### config.mk
export PLATFORM = asap7
export DESIGN_NAME = func_inverse_search
export DESIGN_NICKNAME = d
export VERILOG_FILES = /design/src/rtl/func_inverse_search.sv
export SDC_FILE = /design/constraint.sdc
export NUM_CORES = 1
export LEC_CHECK = 0
export BUFFER_PORTS_ARGS = -buffer_cell BUFx2_ASAP7_75t_R
export CAP_MARGIN = 20
export CELL_PAD_IN_SITES_DETAIL_PLACEMENT = 0
export CELL_PAD_IN_SITES_GLOBAL_PLACEMENT = 1
export CORE_ASPECT_RATIO = 2
export CORE_MARGIN = 1
export CORE_UTILIZATION = 40
export CORNER = BC
export DETAILED_ROUTE_END_ITERATION = 10
export PLACE_DENSITY = 0.77
export SETUP_SLACK_MARGIN = 15.0
export SKIP_CTS_REPAIR_TIMING = 1
export SLEW_MARGIN = 30
export SYNTH_ARGS = -nofsm -noshare
export SYNTH_HDL_FRONTEND = slang
export SYNTH_SLANG_ARGS = --single-unit
export TNS_END_PERCENT = 30
### constraint.sdc
# times in ps, capacitances in fF
create_clock -name clk -period 450 [get_ports clk]
set_clock_uncertainty 15 [all_clocks]
set_input_delay 90 -clock clk [delete_from_list [all_inputs] [get_ports clk]]
set_output_delay 90 -clock clk [all_outputs]
set_load 2 [all_outputs]
### src/rtl/func_inverse_search.sv
// func_inverse_search: inverse lookup on a monotonic non-decreasing table.
// Returns the largest index z with func(z) <= target. It does this by a
// successive-approximation search that drives the shared table index port.
// Optional macro INV_ROUND_EN adds a ROUND cycle. That cycle picks the nearer
// of z and z+1, and ties keep the lower index.
module func_inverse_search #(
  parameter int AW = 8,
  parameter int DW = 12
) (
  input  logic          clk,
  input  logic          reset,
  input  logic          in_valid,
  output logic          in_ready,
  input  logic [DW-1:0] target,
  output logic [AW-1:0] rom_addr,
  input  logic [DW-1:0] rom_data,
  output logic          out_valid,
  input  logic          out_ready,
  output logic [AW-1:0] z_out,
  output logic          exact,
  output logic          under
);

  localparam int KW = (AW > 1) ? $clog2(AW) : 1;
  localparam logic [AW-1:0] ONE = AW'(1);

  typedef enum logic [1:0] {S_IDLE, S_SEARCH, S_ROUND, S_DONE} state_t;

  state_t        state_q, state_d;
  logic [AW-1:0] cand_q, cand_d;
  logic [DW-1:0] fz_q, fz_d;
  logic [DW-1:0] tgt_q, tgt_d;
  logic [KW-1:0] k_q, k_d;
  logic          under_q, under_d;
  logic          in_ready_q, in_ready_d;
  logic          out_valid_q, out_valid_d;
  logic [AW-1:0] z_q, z_d;
  logic          exact_q, exact_d;
  logic [AW-1:0] probe;

  assign probe     = cand_q | (ONE << k_q);
  assign in_ready  = in_ready_q;
  assign out_valid = out_valid_q;
  assign z_out     = z_q;
  assign exact     = exact_q;
  assign under     = under_q;

  // Table index: the trial index while searching, cand+1 while rounding, else 0.
  always_comb begin
    rom_addr = '0;
    case (state_q)
      S_SEARCH: rom_addr = probe;
      S_ROUND:  rom_addr = cand_q + ONE;
      default:  rom_addr = '0;
    endcase
  end

  // Next-state and next-output computation for the search FSM.
  always_comb begin
    state_d     = state_q;
    cand_d      = cand_q;
    fz_d        = fz_q;
    tgt_d       = tgt_q;
    k_d         = k_q;
    under_d     = under_q;
    in_ready_d  = in_ready_q;
    out_valid_d = out_valid_q;
    z_d         = z_q;
    exact_d     = exact_q;
    case (state_q)
      S_IDLE: begin
        // rom_addr is 0 here, so rom_data is func(0).
        if (in_valid) begin
          tgt_d      = target;
          under_d    = rom_data > target;
          fz_d       = rom_data;
          cand_d     = '0;
          k_d        = KW'(AW - 1);
          in_ready_d = 1'b0;
          state_d    = S_SEARCH;
        end
      end
      S_SEARCH: begin
        if (rom_data <= tgt_q) begin
          cand_d = probe;
          fz_d   = rom_data;
        end
        if (k_q == '0) begin
`ifdef INV_ROUND_EN
          state_d     = S_ROUND;
`else
          state_d     = S_DONE;
          out_valid_d = 1'b1;
          z_d         = under_q ? '0 : cand_d;
          exact_d     = (fz_d == tgt_q) && !under_q;
`endif
        end else begin
          k_d = k_q - KW'(1);
        end
      end
      S_ROUND: begin
        // When cand < max, cand is the floor, so func(cand+1) > target and
        // func(cand) <= target. Both differences are therefore non-negative.
        state_d     = S_DONE;
        out_valid_d = 1'b1;
        z_d         = under_q ? '0 : cand_q;
        exact_d     = (fz_q == tgt_q) && !under_q;
        if (cand_q != '1 && !under_q &&
            (rom_data - tgt_q) < (tgt_q - fz_q)) begin
          cand_d  = cand_q + ONE;
          z_d     = cand_q + ONE;
          fz_d    = rom_data;
          exact_d = (rom_data == tgt_q);
        end
      end
      default: begin
        if (out_ready) begin
          out_valid_d = 1'b0;
          in_ready_d  = 1'b1;
          state_d     = S_IDLE;
        end
      end
    endcase
  end

  // State and registered outputs. Reset aborts any search in flight.
  always_ff @(posedge clk or posedge reset) begin
    if (reset) begin
      state_q     <= S_IDLE;
      cand_q      <= '0;
      fz_q        <= '0;
      tgt_q       <= '0;
      k_q         <= '0;
      under_q     <= 1'b0;
      in_ready_q  <= 1'b1;
      out_valid_q <= 1'b0;
      z_q         <= '0;
      exact_q     <= 1'b0;
    end else begin
      state_q     <= state_d;
      cand_q      <= cand_d;
      fz_q        <= fz_d;
      tgt_q       <= tgt_d;
      k_q         <= k_d;
      under_q     <= under_d;
      in_ready_q  <= in_ready_d;
      out_valid_q <= out_valid_d;
      z_q         <= z_d;
      exact_q     <= exact_d;
    end
  end

endmodule

======== Yosys cells after proc, flatten, opt, wreduce, memory -nomap -nowiden ========
Cells that the tools add are included.
W data, S select, Z words.
word-level totals
  register bits ........................... 49
  input bits .............................. 28
  output and inout port bits .............. 20
  word-level logic and storage cells ...... 83
cells by class
  $add $sub $neg .......................... 4
  $lt $le $gt $ge ......................... 3
  equality and inequality tests ........... 10
  shifts and indexed selects .............. 1
  mux-type cells .......................... 31
  bitwise gates (word level) .............. 3
  reductions and logical operators ........ 21
operators by type and width
  operator               count
  $mux W8                7
  $mux W12               4
  $eq A12 B12 Y1         3
  $pmux W12 S3           1
  $pmux W8 S2            2
  $pmux W8 S3            1
  $sub A12 B12 Y12       2
  $reduce_and A3 Y1      5
  $gt A12 B12 Y1         1
  $le A12 B12 Y1         1
  $lt A12 B12 Y1         1
  $add A8 B1 Y8 const B  1
  $ne A2 B2 Y1 const B   4
  $ne A8 B8 Y1 const B   1
  $or A8 B8 Y8           1
  $shl A1 B3 Y8 const A  1
  $mux W1                6
  $mux W2                3
  $mux W3                2
  $pmux W2 S3            1
  $pmux W3 S2            1
  $reduce_bool A2 Y1     3
  $reduce_bool A3 Y1     2
  $logic_and A1 B1 Y1    4
  12 further kinds       15

======== Logic depth before layout (Yosys ltp) ========
Gate-level depths: netlist (run 1).
  depth in word-level cells ............... 7
  gate-level depth with buffers ........... 16
  depth with buffers taken out ............ 14

======== Worst setup path after synthesis (run 1) ========
OpenSTA, ideal clock, no wires.
  kind .................................... input-to-reg
  start ................................... in rom_data[0]
  end ..................................... reg cand_q[1]
  setup time .............................. 14.7 ps
  data arrival time ....................... 396.3 ps
  setup slack ............................. 24.1 ps
  cell stages on the path ................. 16
  path buffers ............................ 3
  cells stage by stage .................... BUFx2 > NOR2x1 > FAx1 > MAJx2 > AO21x1 > AO21x1 > AO21x1 > XNOR2x2 > AO21x1 > OA211x2 > OA21x2 > BUFx6f > OA31x2 > BUFx4f > OAI21x1 > OA21x2
between the ends
  longest elaborated chain between the ends .. 5
RTL lines
  what                         RTL line  RTL
  start: declaration           16        input logic [DW-1:0] rom_data,
  $sub A12 B12 Y12             109       (rom_data - tgt_q) < (tgt_q - fz_q)) begin
  $lt A12 B12 Y1               109
  $logic_and A1 B1 Y1          108       if (cand_q != '1 && !under_q &&
  $ne A2 B2 Y1 (no line)       --
  $reduce_and A3 Y1 (no line)  --
  end signal: assignment       141       cand_q <= cand_d;
  end: declaration             30        logic [AW-1:0] cand_q, cand_d;
Parallel ways exist; a longest one is shown, timed or not.
A chain may end at the register's enable or synchronous reset.

======== Worst setup path in the final report (run 1) ========
  start ................................... reg fz_q[0]
  end ..................................... reg fz_q[9]
between the ends
  longest elaborated chain between the ends .. 5
RTL lines
  what                         RTL line  RTL
  start: declaration           31        logic [DW-1:0] fz_q, fz_d;
  start signal: assignment     142       fz_q <= fz_d;
  $sub A12 B12 Y12             109
  $lt A12 B12 Y1               109
  $logic_and A1 B1 Y1          108
  $ne A2 B2 Y1 (no line)       --
  $reduce_and A3 Y1 (no line)  --
No other way between the ends.

==> metrics, run 1 <==
Antenna diodes=0; Final Core Density=45.2%; via count=6,131; min-delay worst type=flop to flop; CP Launch Type=flop; Nets=740; Initial Utilization=40.9%; I/O Buffers=47; highest clock rate=2370 MHz; post-route setup slack=28.4 ps; CP max stage delay=42 ps; #FFs+latches synth=49; total gr overflow=0; Hold Violations, Final=0; simple-gate portion of the synthesized area=22.5%; Max-Slew Margin vs Limit=67.5%; Seq/Total Area, Yosys=23.2%; Netlist Area Pre-Place=80.1 um2; Avg Cell Area, Syn=0.127 um2; htree depth=2; hold path cells=1; CTS tree=done; worst-case reg-to-reg path depth=15; Root Buffer=BUFx4; Reg clk slew, reported paths=22 ps; DR pass1 iterations=4; final wirelength=2090 um; Critical Path End Type=flop; P per Cell Area=27,000 nW/um2; XOR/XNOR Fraction of Synth Area=12.2%; critical path required time=469 ps; min Tclk post-route=422 ps; largest cells by area after synthesis=DFFASRHQNx1, OA21x2, XNOR2x2; TritonCTS Buffers=5; die area=264 um2; area grow syn2layout=10.6%; delay-heaviest family, CP=compound AO/OA/AOI/OAI gates; prevailing post-synth register cell=DFFASRHQNx1; layout cell share with drive strength beyond 1=41.1%; CP Data Arrival Time=441 ps; Post-DP HPWL=1760 um; fin crit share=93.7%; Slew @ Worst Pin=104 ps; status=finished clean; Leak=50.8 nW; Crit-path slowest cell=OA31x2; critical path class=flop to flop; Routed Antenna Nets=0; # fillers=1,059; Peak VDD IR=11.0 mV; Cell variety after synth=48; MaxCap Viol Count=0; combinational family with the most area after synthesis=compound AO/OA/AOI/OAI gates; Worst-Skew Late Latency=46 ps; cell row count=73; Max clock buf depth=2; RSZ-0062 raised after global routing=no; first-iteration detailed-routing DRC count=130; vias per inst=7.15; Clock Sinks=49; Cells after Synth=632; asr flop ratio synth=100%; fin. max-slew vios=0; area share of fa/ha/maj cells after synthesis=3.30%; drt wl/cell=2.43 um; post-synth top area cell=DFFASRHQNx1; buffers and inverters on the worst path=3; vias in the first global route=5,756; Boundary Pins=48; die width=12.0 um; # setup viols final=0; multi-input logic area=54.7 um2; CP cell instances=INVx1, NAND2x1, FAx1, INVx1, MAJx2, AO221x1, AND3x1, OR3x1, NAND3x1, OA211x2, OA21x2, OA31x2, BUFx6f, OR3x1, OA21x2; DP Worst Slack=10.7 ps; setup TNS=0 ps; compound-cell area share of the yosys netlist=30.2%; gpl congestion=0.610; DRC violations left=0; first-pass GRT wire length=3120 um; Global Route Usage Sum=9.47%; top-area cell type share of the netlist area=23.2%; Crit path depth=15; DIE HEIGHT=22.0 um; synth warn=1; register area=18.6 um2; largest fanout on the critical path=11; area of the core=196 um2; largest net degree at the start of global routing=36
-- per-layer routing --
layer / global-route usage [%] / wire (um) / share of wire (%) / vias to the layer above
M1: - / - / - / 2316
M6: 0 / 0 / 0 / 0
M7: 0 / 0 / 0 / -
M2: 14.2 / 565 / 27 / 3500
M5: 3.41 / 87 / 4.2 / 0
M3: 25.7 / 1340 / 64 / 278
M4: 1.46 / 97 / 4.7 / 37
-- power breakdown --
group          total [mW]  internal [mW]  switching (mW)
clock              0.0976         0.0409          0.0567
combinational        1.86          0.945           0.919
sequential          0.426          0.279           0.147
total                2.39           1.27            1.12
-- cell type report --
| type | instances | share of cell area, % |
|---|---|---|
| clock buffer | 7 | 0.857 |
| clock inverter | 1 | 0.0824 |
| inverter | 61 | 3.03 |
| multi-input combinational | 477 | 61.8 |
| sequential | 49 | 21.0 |
| tap | 146 | 4.81 |
| tie | 49 | 2.42 |
| timing repair buffer | 67 | 6.05 |
-- layout by cell type (no fill, tap or decap), types with 4 or more instances in the layout --
cell type / count
AND3x1: 25
NOR2x1: 15
INVx1: 60
OA211x2: 23
NAND2x1: 45
DFFASRHQNx1: 49
MAJx2: 17
OA21x2: 56
AOI22x1: 4
AND2x2: 33
TIEHIx1: 49
AND4x1: 9
OR2x2: 10
NOR3x1: 7
AO221x1: 12
OR3x1: 32
BUFx4: 5
XOR2x2: 26
AOI211x1: 6
BUFx3: 17
BUFx2: 48
AOI21x1: 14
XNOR2x2: 34
AO22x1: 6
AO31x2: 5
AO21x1: 46
OAI21x1: 16
NAND3x1: 6
-- stage by stage --
stage	instances	area [um2]	power [mW]	hold slack, ps
global route	857	88.5	2.46	25.4
detailed placement	849	87.7	2.28	23.8
CTS	857	88.5	2.38	24.0
finish	857	88.5	2.39	24.2
global placement	849	87.7	2.26	23.7
floorplan	680	82.2	2.08	22.4
-- registers in the layout (all words and copies together) (netlist names) --
signal,cells
cand_q,8
exact,1
fz_q,12
in_ready,1
k_q,3
out_valid,1
state_q,2
tgt_q,12
under,1
z_out,8
-- synthesized netlist by cell type, types with 5 or more instances --
master / n
DFFASRHQNx1: 49
NAND3x1: 6
AND3x1: 25
OR3x1: 32
XOR2x2: 26
BUFx3: 10
NAND2x1: 45
BUFx6f: 7
AO21x1: 46
OA21x2: 56
OA211x2: 23
MAJx2: 17
AND2x2: 33
AND4x1: 9
AOI211x1: 6
NOR3x1: 7
AO22x1: 6
AO31x2: 5
XNOR2x2: 34
AOI21x1: 14
OR2x2: 10
INVx1: 60
BUFx4f: 5
NOR2x1: 15
BUFx2: 22
OAI21x1: 16
AO221x1: 12
-- path summary, 6_finish.rpt --
check,startpoint,slack (ps),endpoint
max in group asynchronous,reset,286,fz_q[6]
setup reg to reg,fz_q[0],28,fz_q[9]
min in group asynchronous,reset,48,state_q[0]
hold reg to reg,z_out[0],24,z_out[0]
hold / removal,z_out[0],24,z_out[0]
setup / recovery,fz_q[0],28,fz_q[9]
-- logic make-up (layout without fill, tap and decap cells) --
logic type / Yosys count / in the layout
xor gates and xnor gates: 61 / 61
AOI/OAI and AO/OA: 206 / 206
buffers and inverters: 105 / 136
and+or+nand+nor: 191 / 191
adders and majority gates: 19 / 19
other: 1 / 49
DFF: 49 / 49
-- worst reg2reg max path, stage delays in order, from the launching register on --
cell and delay, ps:
DFFASRHQNx1 41, INVx1 18, NAND2x1 20, FAx1 27
INVx1 16, MAJx2 25, AO221x1 28, AND3x1 19
OR3x1 35, NAND3x1 19, OA211x2 26, OA21x2 26
OA31x2 42, BUFx6f 25, OR3x1 15, OA21x2 16
(Power assumes the default switching activity.)
==> inputs of run 2 (changes only) <==
Clock period 450 ps to 430 ps, I/O delays scaled along.
==> run 2 against run 1 <==
- non-clock buffer count is 8 higher
- total power is 5.9% higher
- sequential share of layout area is 0.18 points lower
- routed wire length is 2.2% lower
- count of clock-buffer cells in the layout is 1 lower
- die area stayed put
- setup slack worse by 2.1 ps
- worst hold slack better by 0.94 ps
- final cell count is 0.93% higher
- via count is 1.0% higher
- combinational power is 6% higher
- utilization is 0.39 points higher
- critical endpoint is now z_out[1]
==> metrics, run 2 (same netlist as run 1, synthesis figures left out) <==
fin. max-slew vios=0; gpl congestion=0.613; Post-DP HPWL=1700 um; cell row count=73; via count=6,193; Clock Sinks=49; post-route setup slack=26.3 ps; Routed Antenna Nets=0; Reg clk slew, reported paths=23 ps; highest clock rate=2480 MHz; first-iteration detailed-routing DRC count=156; Max-Slew Margin vs Limit=54.0%; clock power share=4.4%; Global Route Usage Sum=9.33%; final wirelength=2040 um; htree depth=2; vias in the first global route=5,741; Peak VDD IR=8.97 mV; total gr overflow=0; r2r startpoint=fz_q[0]; Initial Utilization=40.9%; origin of the worst setup path=fz_q[0]; most frequent cells in the layout=INVx1, OA21x2, DFFASRHQNx1, TIEHIx1, BUFx2; vias per inst=7.16; die width=12.0 um; setup TNS=0 ps; min-delay worst type=flop to flop; most common cell after layout, fill and taps aside=INVx1; DIE HEIGHT=22.0 um; drt wl/cell=2.36 um; Logic pwr share=78.1%; Worst-Skew Late Latency=46 ps; Boundary Pins=48; Slew @ Worst Pin=147 ps; critical path class=flop to flop; area grow syn2layout=11.5%; TritonCTS Buffers=5; MaxCap Viol Count=0; largest fanout on the critical path=10; fin crit share=93.9%; RSZ-0062 raised after global routing=no; sequential share of power=17.5%; status=finished clean; area of the core=196 um2; CP Data Arrival Time=422 ps; Psw=1.18 mW; largest net degree at the start of global routing=30; first-pass GRT wire length=3100 um; # setup viols final=0; layout cell share with drive strength beyond 1=41.9%; worst-case reg-to-reg path depth=14; Root Buffer=BUFx4; Antenna diodes=0; die area=264 um2; DP Worst Slack=4.57 ps; Hold Violations, Final=0; min Tclk post-route=404 ps; biggest regs=fz_q (12), tgt_q (12); DR pass1 iterations=4; Worst setup endpoint=z_out[1]; Sw Share=46.5%; Nets=748; Max clock buf depth=2; Internal Power=1.35 mW; Reg-to-Reg End=z_out[1]; CP Launch Type=flop; reg2reg setup slack=26 ps; critical path required time=449 ps; I/O Buffers=47; P per Cell Area=28,300 nW/um2; DRC violations left=0; Leak=51.4 nW; Critical Path End Type=flop; CTS tree=done
[run 2: worst min-delay path by stage]
stage / startpoint / end / slack (ps) / cells past startpoint
global route: z_out[0] / z_out[0] / 26 / 1
CTS: z_out[0] / z_out[0] / 25 / 1
global placement: z_out[0] / z_out[0] / 24 / 1
finish: z_out[0] / z_out[0] / 25 / 1
floorplan: z_out[0] / z_out[0] / 22 / 1
detailed placement: z_out[0] / z_out[0] / 24 / 1
[run 2: per-stage QoR]
stage | utilization [%] | area [um2] | total power, mW | hold slack [ps] | cells
floorplan | - | 82.5 | 2.18 | 22.4 | 680
global placement | 45.1 | 88.2 | 2.38 | 23.7 | 856
detailed placement | 45.1 | 88.2 | 2.41 | 24.3 | 856
CTS | 45.5 | 89.2 | 2.52 | 24.7 | 864
global route | 45.6 | 89.3 | 2.61 | 26.1 | 865
finish | 45.6 | 89.3 | 2.53 | 25.1 | 865
[run 2: worst max-delay path, cell delays in order (launching register included)]
cell	delay (ps)
DFFASRHQNx1	41
INVx1	17
NAND2x1	20
FAx1	27
INVx1	15
MAJx2	23
AO221x1	27
AND3x1	19
OR3x1	32
AO21x1	19
OA211x2	31
OA21x2	20
NOR2x1	35
AND3x1	26
OA33x2	20
[run 2: power groups by stage]
stage | sequential, mW | clock (mW) | combinational, mW
after global placement | 0.447 | 0 | 1.94
after global routing | 0.452 | 0.118 | 2.04
after detailed placement | 0.449 | 0 | 1.96
final | 0.443 | 0.111 | 1.97
after floorplan | 0.359 | 0 | 1.82
after CTS | 0.443 | 0.114 | 1.96
[run 2: metal layers]
layer | vias up | track usage [%] | wire length (um)
M1 | 2332 | - | -
M2 | 3545 | 14.7 | 585
M3 | 263 | 24.8 | 1280
M4 | 53 | 1.41 | 96
M5 | 0 | 3.15 | 82
M6 | 0 | 0 | 0
M7 | - | 0 | 0
[run 2: cell type report]
cell class,count,area [um2]
inverters,61,2.68
tie cells,49,2.14
flip-flops and latches,49,18.6
repair buffers,75,5.96
multi-input cells,477,54.7
clock inverters,2,0.190
well taps,146,4.26
fillers,1005,107
clock buffers,6,0.744
